[config.mk]
export PLATFORM = asap7
export DESIGN_NAME = queue_reader
export DESIGN_NICKNAME = d
export VERILOG_FILES = /design/src/rtl/queue_reader_pkg.sv /design/src/rtl/queue_reader_obuf.sv /design/src/rtl/queue_reader.sv
export SDC_FILE = /design/constraint.sdc
export NUM_CORES = 1
export LEC_CHECK = 0
export ABC_AREA = 0
export BUFFER_PORTS_ARGS = -buffer_cell BUFx4_ASAP7_75t_R
export CORE_MARGIN = 2
export CORE_UTILIZATION = 55
export CORNER = BC
export DETAILED_ROUTE_END_ITERATION = 10
export HOLD_SLACK_MARGIN = 15.0
export PLACE_DENSITY = 0.78
export SYNTH_ARGS = -nofsm -noshare
export SYNTH_HDL_FRONTEND = slang
export SYNTH_SLANG_ARGS = --single-unit
[constraint.sdc]
# times in ps, capacitances in fF
create_clock -name clk -period 285 [get_ports clk]
set_clock_uncertainty 20 [all_clocks]
set_input_delay 14.25 -clock clk [delete_from_list [all_inputs] [get_ports clk]]
set_output_delay 14.25 -clock clk [all_outputs]
set_load 1 [all_outputs]
[src/rtl/queue_reader_pkg.sv]
// Shared constants and types for the read side of the 4-bit, 8-entry queue.
package queue_reader_pkg;

    localparam int DATA_W     = 4;
    localparam int Q_DEPTH    = 8;
    localparam int LEN_W      = 4;
    localparam int OBUF_DEPTH = 2;

    localparam logic CMD_PUSH = 1'b1;
    localparam logic CMD_POP  = 1'b0;

    typedef enum logic [1:0] {
        IDLE  = 2'd0,
        DRAIN = 2'd1,
        FLUSH = 2'd2
    } state_t;

endpackage

[src/rtl/queue_reader_obuf.sv]
// Two-entry skid FIFO between the queue pop path and the downstream stream.
module queue_reader_obuf #(
    parameter int W = 4
) (
    input  logic         clk,
    input  logic         reset,
    input  logic         push,
    input  logic [W-1:0] push_data,
    input  logic         pop,
    output logic [W-1:0] head,
    output logic [1:0]   count
);

    logic [1:0][W-1:0] mem_q, mem_d;
    logic              wr_ptr_q, wr_ptr_d;
    logic              rd_ptr_q, rd_ptr_d;
    logic [1:0]        count_q, count_d;
    logic              push_ok, pop_ok;

    assign pop_ok  = pop && (count_q != 2'd0);
    assign push_ok = push && ((count_q != 2'd2) || pop_ok);

    // next-state for storage, pointers and occupancy
    always_comb begin
        mem_d    = mem_q;
        wr_ptr_d = wr_ptr_q;
        rd_ptr_d = rd_ptr_q;
        count_d  = count_q;
        if (push_ok) begin
            mem_d[wr_ptr_q] = push_data;
            wr_ptr_d        = ~wr_ptr_q;
        end else begin
            wr_ptr_d = wr_ptr_q;
        end
        if (pop_ok) begin
            rd_ptr_d = ~rd_ptr_q;
        end else begin
            rd_ptr_d = rd_ptr_q;
        end
        case ({push_ok, pop_ok})
            2'b10:   count_d = count_q + 2'd1;
            2'b01:   count_d = count_q - 2'd1;
            default: count_d = count_q;
        endcase
    end

    // state registers
    always_ff @(posedge clk or negedge reset) begin
        if (!reset) begin
            mem_q    <= {2{{W{1'b0}}}};
            wr_ptr_q <= 1'b0;
            rd_ptr_q <= 1'b0;
            count_q  <= 2'd0;
        end else begin
            mem_q    <= mem_d;
            wr_ptr_q <= wr_ptr_d;
            rd_ptr_q <= rd_ptr_d;
            count_q  <= count_d;
        end
    end

    assign head  = mem_q[rd_ptr_q];
    assign count = count_q;

endmodule

[src/rtl/queue_reader.sv]
// Burst pop controller: pops the queue head into a skid buffer and streams it out.
module queue_reader #(
    parameter int DATA_W     = 4,
    parameter int OBUF_DEPTH = 2,
    parameter int LEN_W      = 4
) (
    input  logic              clk,
    input  logic              reset,
    input  logic              start,
    input  logic [LEN_W-1:0]  burst_len,
    input  logic              abort,
    input  logic [DATA_W-1:0] q_data,
    input  logic              q_empty,
    output logic              q_enable,
    output logic              q_push_pop,
    output logic [DATA_W-1:0] m_data,
    output logic              m_valid,
    input  logic              m_ready,
    output logic              busy,
    output logic              done,
    output logic [LEN_W-1:0]  pop_cnt
);

    import queue_reader_pkg::*;

    state_t             state_q, state_d;
    logic [LEN_W-1:0]   len_q, len_d;
    logic [LEN_W-1:0]   pop_cnt_q, pop_cnt_d;
    logic               done_q, done_d;
    logic [1:0]         obuf_count;
    logic [DATA_W-1:0]  obuf_head;
    logic               limit_hit;
    logic               pop_fire;
    logic               xfer;

    assign limit_hit = (len_q != {LEN_W{1'b0}}) && (pop_cnt_q == len_q);
    // Pop decision is purely combinational so it always sees the current q_empty.
    assign pop_fire  = (state_q == DRAIN) && !q_empty
                       && (obuf_count < 2'(OBUF_DEPTH)) && !abort && !limit_hit;
    assign m_valid   = (obuf_count != 2'd0);
    assign xfer      = m_valid && m_ready;

    queue_reader_obuf #(.W(DATA_W)) u_obuf (
        .clk       (clk),
        .reset     (reset),
        .push      (pop_fire),
        .push_data (q_data),
        .pop       (xfer),
        .head      (obuf_head),
        .count     (obuf_count)
    );

    // burst FSM, pop counter and completion pulse
    always_comb begin
        state_d   = state_q;
        len_d     = len_q;
        pop_cnt_d = pop_cnt_q;
        done_d    = 1'b0;
        if (pop_fire && (pop_cnt_q != {LEN_W{1'b1}})) begin
            pop_cnt_d = pop_cnt_q + {{(LEN_W-1){1'b0}}, 1'b1};
        end else begin
            pop_cnt_d = pop_cnt_q;
        end
        case (state_q)
            IDLE: begin
                if (start) begin
                    len_d     = burst_len;
                    pop_cnt_d = {LEN_W{1'b0}};
                    state_d   = DRAIN;
                end else begin
                    state_d = IDLE;
                end
            end
            DRAIN: begin
                if (abort) begin
                    state_d = FLUSH;
                end else if ((len_q != {LEN_W{1'b0}}) && (pop_cnt_d == len_q)) begin
                    state_d = FLUSH;
                end else if ((len_q == {LEN_W{1'b0}}) && q_empty && !pop_fire) begin
                    state_d = FLUSH;
                end else begin
                    state_d = DRAIN;
                end
            end
            FLUSH: begin
                if (obuf_count == 2'd0) begin
                    state_d = IDLE;
                    done_d  = 1'b1;
                end else begin
                    state_d = FLUSH;
                end
            end
            default: begin
                state_d = IDLE;
            end
        endcase
    end

    // control registers
    always_ff @(posedge clk or negedge reset) begin
        if (!reset) begin
            state_q   <= IDLE;
            len_q     <= {LEN_W{1'b0}};
            pop_cnt_q <= {LEN_W{1'b0}};
            done_q    <= 1'b0;
        end else begin
            state_q   <= state_d;
            len_q     <= len_d;
            pop_cnt_q <= pop_cnt_d;
            done_q    <= done_d;
        end
    end

    assign q_enable   = pop_fire;
    assign q_push_pop = CMD_POP;
    assign m_data     = obuf_head;
    assign busy       = (state_q != IDLE);
    assign done       = done_q;
    assign pop_cnt    = pop_cnt_q;

endmodule

==> flow_summary.json, run 1 <==
{
  "synth_seq_area_share": 0.412,
  "avgSynthCellArea_um2": 0.142,
  "status": "completed",
  "grtUsageTotal": 0.0549,
  "syn_area_um2": 21.1,
  "critical_path_class": "reg2out",
  "clock_sinks": 23,
  "postRouteAntennaNets": 0,
  "wl_m2_um": 153,
  "tightest_slew_ps": 78.8,
  "ir_worst_vdd_mv": 7.37,
  "wl_m4_um": 41,
  "synth.distinct_cells": 35,
  "r2r-start": "len_q[0]$_DFFE_PN0P_",
  "grt_pass1_vias": 1655,
  "routabilityCongestion": 0.495,
  "rr_endpoint": "state_q[0]$_DFF_PN0_",
  "multi_input_comb_area_um2": 10.7,
  "n_antenna_cell": 0,
  "dr.pass1.iters": 3,
  "ys_warn_count": 1,
  "rrSetupSlack_ps": 15,
  "dieArea_um2": 104,
  "clk_transition_reported_paths_ps": 29,
  "coreArea_um2": 36.2,
  "routed_via_density": 5.89,
  "setup_viol": 0,
  "grt_max_degree": 24,
  "critPathArrivalTime_ps": 240,
  "setup_tns_ps": 0,
  "period_needed_ps": 274,
  "drt_wl_total_um": 434,
  "async_flop_share": 1.00,
  "dpl.hpwl_um": 315,
  "drt-initial-drc-count": 48,
  "num_vias": 1708,
  "ios": 27,
  "slew_viol_final": 0,
  "start_util": 0.583,
  "nets": 261,
  "drc": 0,
  "drv_cap": 0,
  "reg2reg_depth": 6,
  "max-slew-margin-rel": 0.754,
  "wl_per_cell_um": 1.50,
  "fin_crit_sh": 0.961,
  "die_h_um": 10.2,
  "cts.root.buffer_cell": "BUFx2",
  "wl_m3_um": 214,
  "numPortBuffers": 25,
  "final_hold_viol_count": 0,
  "die_width_um": 10.2,
  "crit_path_start_kind": "flop",
  "rsz0062_at_grt": "false",
  "synth_seq_cells": 23,
  "critPathCaptureType": "primary output",
  "power.leakage_nw": 15.3,
  "clock_latency_ps": 36,
  "register_area_um2": 8.72,
  "syn2layout_area_growth_pct": 39.6,
  "grt.overflow.total": 0,
  "hold_path_class": "in2async",
  "synth_ff_type": "DFFASRHQNx1",
  "path_max_fanout": 7,
  "drive_gt1_frac": 0.459,
  "powerDensity_mw_per_mm2": 25200,
  "synthCells": 149,
  "tritoncts": "done",
  "n_fill_cell": 180,
  "critical_path_required_ps": 251,
  "max_freq_mhz": 3650,
  "grt_pass1_wl_um": 734,
  "rows": 22,
  "cts-buffers-inserted": 3,
  "cts_buffer_depth": 2,
  "power.total_mw": 0.744,
  "htree_levels": 1
}
what timing repair did:
item,CTS,global route
hold buffers,49,0
setup endpoints to repair,0,2
hold endpoints to repair,43,0
setup buffers,0,2
gates resized for setup,0,1
sequential cells by signal, summed over array words and instances (netlist names):
name and count:
u_obuf.mem_q 8, len_q 4, pop_cnt 4, state_q 2, u_obuf.count 2, done 1, u_obuf.rd_ptr_q 1, u_obuf.wr_ptr_q 1
layout by cell type, fill, tap and decap left out, drive strengths merged, types with 3 or more instances in the layout:
cell,count
DFFASRHQN,23
NOR2,13
XNOR2,4
AND2,5
NAND3,3
NOR3,3
XOR2,5
OR3,4
OA21,7
AND4,3
AO21,17
AND3,8
TIEHI,23
BUF,84
INV,18
NAND2,10
layer usage:
| layer | vias up | global-route usage | share of wire |
|---|---|---|---|
| M2 | 918 | 0.114 | 0.35 |
| M7 | - | 0 | 0 |
| M6 | 0 | 0 | 0 |
| M5 | 0 | 0.0231 | 0.060 |
| M3 | 106 | 0.113 | 0.49 |
| M4 | 18 | 0.0168 | 0.094 |
| M1 | 666 | - | - |
cells by family (layout without fill, tap and decap cells):
family / after synthesis / in the layout / share of synthesized area
and+or+nand+nor: 55 / 55 / 0.269
other: 2 / 24 / 0.00414
DFF: 23 / 23 / 0.412
buffers and inverters: 27 / 102 / 0.0779
AOI/OAI and AO/OA: 33 / 33 / 0.168
xor gates and xnor gates: 9 / 9 / 0.0690
metrics by stage:
step,cell area (um^2),instances,setup WS [ps],util,hold slack (ps)
after floorplan,22.1,171,35.7,-,-22.7
after global placement,25.5,235,14.6,0.702,3.24
after detailed placement,25.5,235,9.51,0.702,3.35
after CTS,29.3,288,2.19,0.809,15.1
after global routing,29.5,290,5.96,0.814,16.2
final,29.5,290,11.1,0.814,14.6
layout make-up:
cell class                 count  share of cell area
inverter                      18              0.0277
clock buffer                   4             0.00988
tap                           44              0.0435
multi-input combinational     97               0.363
timing repair buffer          80               0.225
tie                           24              0.0356
sequential                    23               0.295
critical path, stage by stage (launching register included):
cell         delay, ps
DFFASRHQNx1         63
XOR2x1              27
OR5x2               54
NAND2x2             22
INVx3               12
BUFx4               21
report_power, final:
part	leakage [nW]	internal [mW]	switching, mW
Combinational	12.5	0.263	0.173
Sequential	2.60	0.187	0.0655
Clock	0.174	0.0189	0.0366
Total	15.3	0.469	0.275
synth_stat cells, types with 3 or more instances:
cell,instances,area share
NOR3x1,3,0.023
AND4x1,3,0.014
XNOR2x2,4,0.030
OA21x2,7,0.034
NOR2x1,13,0.054
DFFASRHQNx1,23,0.41
AND2x2,5,0.021
XOR2x2,4,0.030
AO21x1,16,0.066
OR3x1,4,0.017
AND3x1,8,0.033
BUFx2,5,0.017
NAND2x1,9,0.037
INVx1,17,0.035
NAND3x1,3,0.023
worst max path at each step:
stage,from,to
finish,len_q[0]$_DFFE_PN0P_,q_enable
global route,len_q[0]$_DFFE_PN0P_,q_enable
detailed placement,len_q[0]$_DFFE_PN0P_,state_q[1]$_DFF_PN0_
floorplan,len_q[0]$_DFFE_PN0P_,state_q[1]$_DFF_PN0_
CTS,len_q[0]$_DFFE_PN0P_,q_enable
global placement,len_q[0]$_DFFE_PN0P_,state_q[1]$_DFF_PN0_
(Power assumes the default switching activity.)
==> run 2: changes to the inputs <==
Settings changed: CORE_UTILIZATION 55 to 51, PLACE_DENSITY 0.78 to 0.73.
Clock period 285 ps to 220 ps, I/O delays scaled along.
==> run 2 against run 1 <==
  * The run now ends with setup timing unresolved
  * Via count increased by 7.3%
  * Largest power group unchanged
  * Critical path type is now reg2reg
  * Clock power rose by 30%
  * Die area grew 4.7%
==> flow_summary.json, run 2 (synthesis gave the netlist of run 1 again) <==
{
  "power.leakage_nw": 19.6,
  "critical_path_class": "reg2reg",
  "fin_ws_ps": -26.1,
  "largest_register": "u_obuf.mem_q",
  "slew_viol_final": 0,
  "postRouteAntennaNets": 0,
  "clock_latency_ps": 36,
  "cts-buffers-inserted": 3,
  "largest_reg_flops": 8,
  "period_needed_ps": 246,
  "finalNonFillerCells": 322,
  "drc": 0,
  "max_freq_mhz": 4060,
  "tritoncts": "done",
  "max-slew-margin-rel": 0.758,
  "clock_sinks": 23,
  "drt-initial-drc-count": 35,
  "syn2layout_area_growth_pct": 55.5,
  "grt_max_degree": 24,
  "rows": 23,
  "violations": "setup timing",
  "slowest_stage": "DFFASRHQNx1",
  "critPathBufInv": 2,
  "routed_via_density": 5.69,
  "dr.pass1.iters": 4,
  "rsz0062_at_grt": "true",
  "cpMostUsedCell": "BUFx6f",
  "r2r-start": "len_q[2]$_DFFE_PN0P_",
  "n_antenna_cell": 0,
  "grtUsageTotal": 0.0556,
  "place_ws_ps": -15.0,
  "drt_wl_total_um": 492,
  "critical_path.max_stage_delay_ps": 56,
  "wl_per_cell_um": 1.53,
  "routabilityCongestion": 0.513,
  "drive_gt1_frac": 0.522,
  "coreArea_um2": 39.6,
  "setup_tns_ps": -176,
  "path_cells": "AND4x1 -> OR5x1 -> BUFx6f -> BUFx6f -> AO31x2 -> AO21x1 -> AO33x2 -> AO21x2",
  "ios": 27,
  "dpl.hpwl_um": 348,
  "grt_pass1_vias": 1835,
  "crit_path_start_kind": "flop",
  "htree_levels": 1,
  "numPortBuffers": 25,
  "fin_crit_sh": 1.12,
  "n_fill_cell": 187,
  "die_h_um": 10.4,
  "critPathCaptureType": "flop",
  "cp-startpoint": "len_q[2]$_DFFE_PN0P_",
  "powerDensity_mw_per_mm2": 33100,
  "tightest_slew_ps": 77.3,
  "min_from": "start",
  "die_width_um": 10.4,
  "clk_transition_reported_paths_ps": 28,
  "grt.overflow.total": 0,
  "status": "finished with violations",
  "path_max_fanout": 4,
  "critPathTopFamily": "compound AO/OA/AOI/OAI gates",
  "nets": 291,
  "critical_path_required_ps": 236,
  "setup_viol": 14,
  "final_cell_mix": "BUFx2 (51), BUFx3 (29), BUFx4 (24), DFFASRHQNx1 (23), TIEHIx1 (23)",
  "drv_cap": 0,
  "grt_pass1_wl_um": 800,
  "dieArea_um2": 109,
  "critPathArrivalTime_ps": 262,
  "start_util": 0.534,
  "ir_worst_vdd_mv": 10.4,
  "final_hold_viol_count": 0,
  "dp_cells": 261,
  "layout.cells.most_common": "BUFx2",
  "cts_buffer_depth": 2,
  "hold_path_class": "in2reg",
  "cts.root.buffer_cell": "BUFx2",
  "num_vias": 1833
}
## run 2: layout make-up
type / count / area, um^2 / share of cell area
multi-input cells: 97 / 10.8 / 0.329
clock buffers: 4 / 0.292 / 0.00887
inverters: 18 / 0.816 / 0.0248
flip-flops and latches: 23 / 8.72 / 0.265
well taps: 46 / 1.34 / 0.0408
repair buffers: 110 / 9.84 / 0.299
tie cells: 24 / 1.05 / 0.0319
## run 2: timing repair
item / 4_1_cts / 5_1_grt
pin swaps: 2 / 7
setup buffers: 9 / 2
resized for setup: 6 / 6
endpoints found under the hold margin: 42 / 0
hold buffers: 47 / 0
endpoints found under the setup margin: 8 / 15
## run 2: final timing paths
| path | cells past startpoint | to | slack [ps] |
|---|---|---|---|
| max | 8 | state_q[0]$_DFF_PN0_ | -26 |
| min | 4 | pop_cnt[3]$_DFF_PN0_ | 17 |
| max reg2reg | 8 | state_q[0]$_DFF_PN0_ | -26 |
| min reg2reg | 2 | u_obuf.mem_q[5]$_DFFE_PN0P_ | 31 |
| max in group asynchronous | 6 | len_q[2]$_DFFE_PN0P_ | 136 |
| min in group asynchronous | 6 | done$_DFF_PN0_ | 21 |
## run 2: worst register-to-register path, delay by kind of cell, from the launching register on
family	cells	stage delay [ps]
AO/OA/AOI/OAI	4	83
buffers and inverters	2	30
flip-flops	1	56
AND/OR/NAND/NOR	2	58
## run 2: power breakdown
part / internal, mW / leakage, nW / switching [mW]
Combinational: 0.436 / 16.9 / 0.263
Sequential: 0.242 / 2.60 / 0.0756
Clock: 0.0244 / 0.174 / 0.0475
Total: 0.703 / 19.6 / 0.386
## run 2: metal layers
metal  wire length (um)  track usage  vias to the layer above
M7                    0            0                        -
M5                   19       0.0196                        0
M3                  276        0.135                       97
M1                    -            -                      725
M4                   37       0.0150                       23
M2                  158       0.0963                      988
M6                    0            0                        0
## run 2: metrics by stage
stage          hold WS (ps)  area (um^2)  power, mW   util
2_1_floorplan         -25.9         22.1      0.735      -
3_3_place_gp         -0.603         27.7      0.910  0.701
3_5_place_dp         -0.399         27.7      0.921  0.701
4_1_cts                15.4         32.5       1.08  0.821
5_1_grt                15.4         32.9       1.13  0.831
6_report               16.9         32.9       1.09  0.831
==> run 3: changes to the inputs <==
Settings changed: ABC_AREA 0 to 1, CORE_UTILIZATION 51 to 52, SYNTH_HIERARCHICAL set to 1, SYNTH_MINIMUM_KEEP_SIZE set to 0.
==> run 3 against run 2 <==
  * The run still ends with setup timing unresolved
  * Die area up 13%
  * Flip-flop and latch count unchanged
  * Clock power grew 42%
  * Largest cell class unchanged
  * Largest power group unchanged
==> flow_summary.json, run 3 <==
{
  "critPathCaptureType": "flop",
  "crit_path_start_kind": "flop",
  "postRouteAntennaNets": 0,
  "cts.root.buffer_cell": "BUFx2",
  "tritoncts": "done",
  "final_cell_mix": "BUFx2 (51), BUFx3 (44), INVx1 (26), BUFx4 (24)",
  "fin_crit_sh": 1.08,
  "violations": "setup timing",
  "routabilityCongestion": 0.546,
  "tightest_slew_ps": 77.2,
  "synthCells": 191,
  "grt_pass1_wl_um": 895,
  "powerDensity_mw_per_mm2": 34200,
  "rsz0062_at_grt": "true",
  "setup_tns_ps": -136,
  "ios": 27,
  "start_util": 0.550,
  "grt_max_degree": 24,
  "syn_area_um2": 26.1,
  "synth.most_common_cell": "INVx1",
  "syn2layout_area_growth_pct": 51.2,
  "wl_per_cell_um": 1.44,
  "drc": 0,
  "cts_buffer_depth": 2,
  "dieArea_um2": 123,
  "utilization": 0.831,
  "setup_viol": 15,
  "synth_seq_area_share": 0.335,
  "synth_ff_type": "DFFASRHQNx1",
  "grt_pass1_vias": 1997,
  "power.leakage_nw": 23.5,
  "die_h_um": 11.1,
  "dr.pass1.iters": 2,
  "htree_levels": 1,
  "holdWs_ps": 16.5,
  "path_max_fanout": 5,
  "largest_reg_flops": 8,
  "rrSetupSlack_ps": -17,
  "cts-buffers-inserted": 3,
  "period_needed_ps": 237,
  "routed_via_density": 5.42,
  "num_vias": 2048,
  "largest_register": "u_obuf/mem_q",
  "layout.cells.most_common": "BUFx2",
  "rows": 25,
  "synthTopCellsByArea": "DFFASRHQNx1 (33%), OAI21x1 (8.5%), NAND3x1 (8.0%), NAND2x1 (5.7%), NOR2x1 (5.7%)",
  "synth_common_cells": "INVx1 (27), DFFASRHQNx1 (23), OAI21x1 (19)",
  "grt.overflow.total": 0,
  "wl_m2_um": 199,
  "clk_transition_reported_paths_ps": 32,
  "dpl.hpwl_um": 371,
  "final_hold_viol_count": 0,
  "coreArea_um2": 47.4,
  "ys_warn_count": 33,
  "drt_wl_total_um": 546,
  "synth_top_area_frac": 0.335,
  "die_width_um": 11.1,
  "dp_cells": 314,
  "avgSynthCellArea_um2": 0.136,
  "slew_viol_final": 0,
  "design_area_um2": 39.4,
  "drv_cap": 0,
  "async_flop_share": 1.00,
  "critical_path_required_ps": 226,
  "wl_m4_um": 42,
  "dpl_cell_area_um2": 33.2,
  "drive_gt1_frac": 0.503,
  "drt-initial-drc-count": 28,
  "fin_ws_ps": -17.3,
  "critical_path_class": "reg2reg",
  "clock_sinks": 23,
  "numPortBuffers": 25,
  "synth_seq_cells": 23,
  "max_freq_mhz": 4210,
  "synth.distinct_cells": 31,
  "hold_path_class": "in2reg",
  "n_antenna_cell": 0,
  "max-slew-margin-rel": 0.759,
  "synth_area_leader_cell": "DFFASRHQNx1",
  "status": "finished with violations",
  "ir_worst_vdd_mv": 7.45,
  "nets": 343,
  "wl_m3_um": 289,
  "finalNonFillerCells": 378,
  "critPathArrivalTime_ps": 244,
  "clock_latency_ps": 37,
  "grtUsageTotal": 0.0548
}
run 3: worst max-delay path: stages (launching register included):
cell and delay (ps):
DFFASRHQNx1 60, XNOR2x1 26, INVx3 10, NOR2x2 9, INVx2 6, OAI21x1 17
OAI21x1 19, XNOR2x2 28, AOI21x1 10, AOI21x1 9, OAI21x1 9
run 3: logic make-up after synthesis:
family | count (synthesis) | share of synthesized area
AND/OR/NAND/NOR | 65 | 0.283
buffers and inverters | 44 | 0.110
AO/OA/AOI/OAI | 41 | 0.172
flip-flops | 23 | 0.335
XOR/XNOR | 15 | 0.0957
other | 3 | 0.00504
run 3: final timing paths:
path	cells after the start	start	endpoint
max	10	len_q[0]$_DFFE_PN0P_	state_q[1]$_DFF_PN0_
max in group asynchronous	6	reset	u_obuf/mem_q[6]$_DFFE_PN0P_
min	6	burst_len[2]	len_q[2]$_DFFE_PN0P_
min reg2reg	3	u_obuf/mem_q[0]$_DFFE_PN0P_	u_obuf/mem_q[0]$_DFFE_PN0P_
max reg2reg	10	len_q[0]$_DFFE_PN0P_	state_q[1]$_DFF_PN0_
min in group asynchronous	6	reset	done$_DFF_PN0_
run 3: per-layer routing:
layer | GRT usage | share of wire
M7 | 0 | 0
M6 | 0 | 0
M5 | 0.0158 | 0.027
M4 | 0.0153 | 0.077
M3 | 0.117 | 0.53
M2 | 0.115 | 0.36
run 3: final cells by class:
| type | count | area, um^2 |
|---|---|---|
| tie | 24 | 1.05 |
| tap | 50 | 1.46 |
| timing repair buffer | 122 | 10.7 |
| multi-input combinational | 121 | 15.4 |
| clock buffer | 4 | 0.452 |
| inverter | 34 | 1.66 |
| sequential | 23 | 8.72 |
| fill | 222 | 7.99 |
run 3: power breakdown:
part	leakage (nW)	internal [mW]	switching, mW
Combinational	20.6	0.488	0.464
Clock	0.359	0.0496	0.0522
Sequential	2.54	0.235	0.0602
Total	23.5	0.772	0.576
run 3: repair_timing:
action / in CTS / in global routing
gates cloned: 1 / 0
pin swaps: 11 / 11
hold buffers: 48 / 0
resized for setup: 6 / 11
setup buffers: 8 / 4
setup endpoints to repair: 14 / 16
hold endpoints to repair: 45 / 0
run 3: metrics by stage:
step / setup slack (ps) / power (mW)
after CTS: -16.7 / 1.31
after global routing: -24.0 / 1.40
after global placement: -9.12 / 1.13
after detailed placement: -14.0 / 1.14
final: -17.3 / 1.35
after floorplan: -17.1 / 0.922
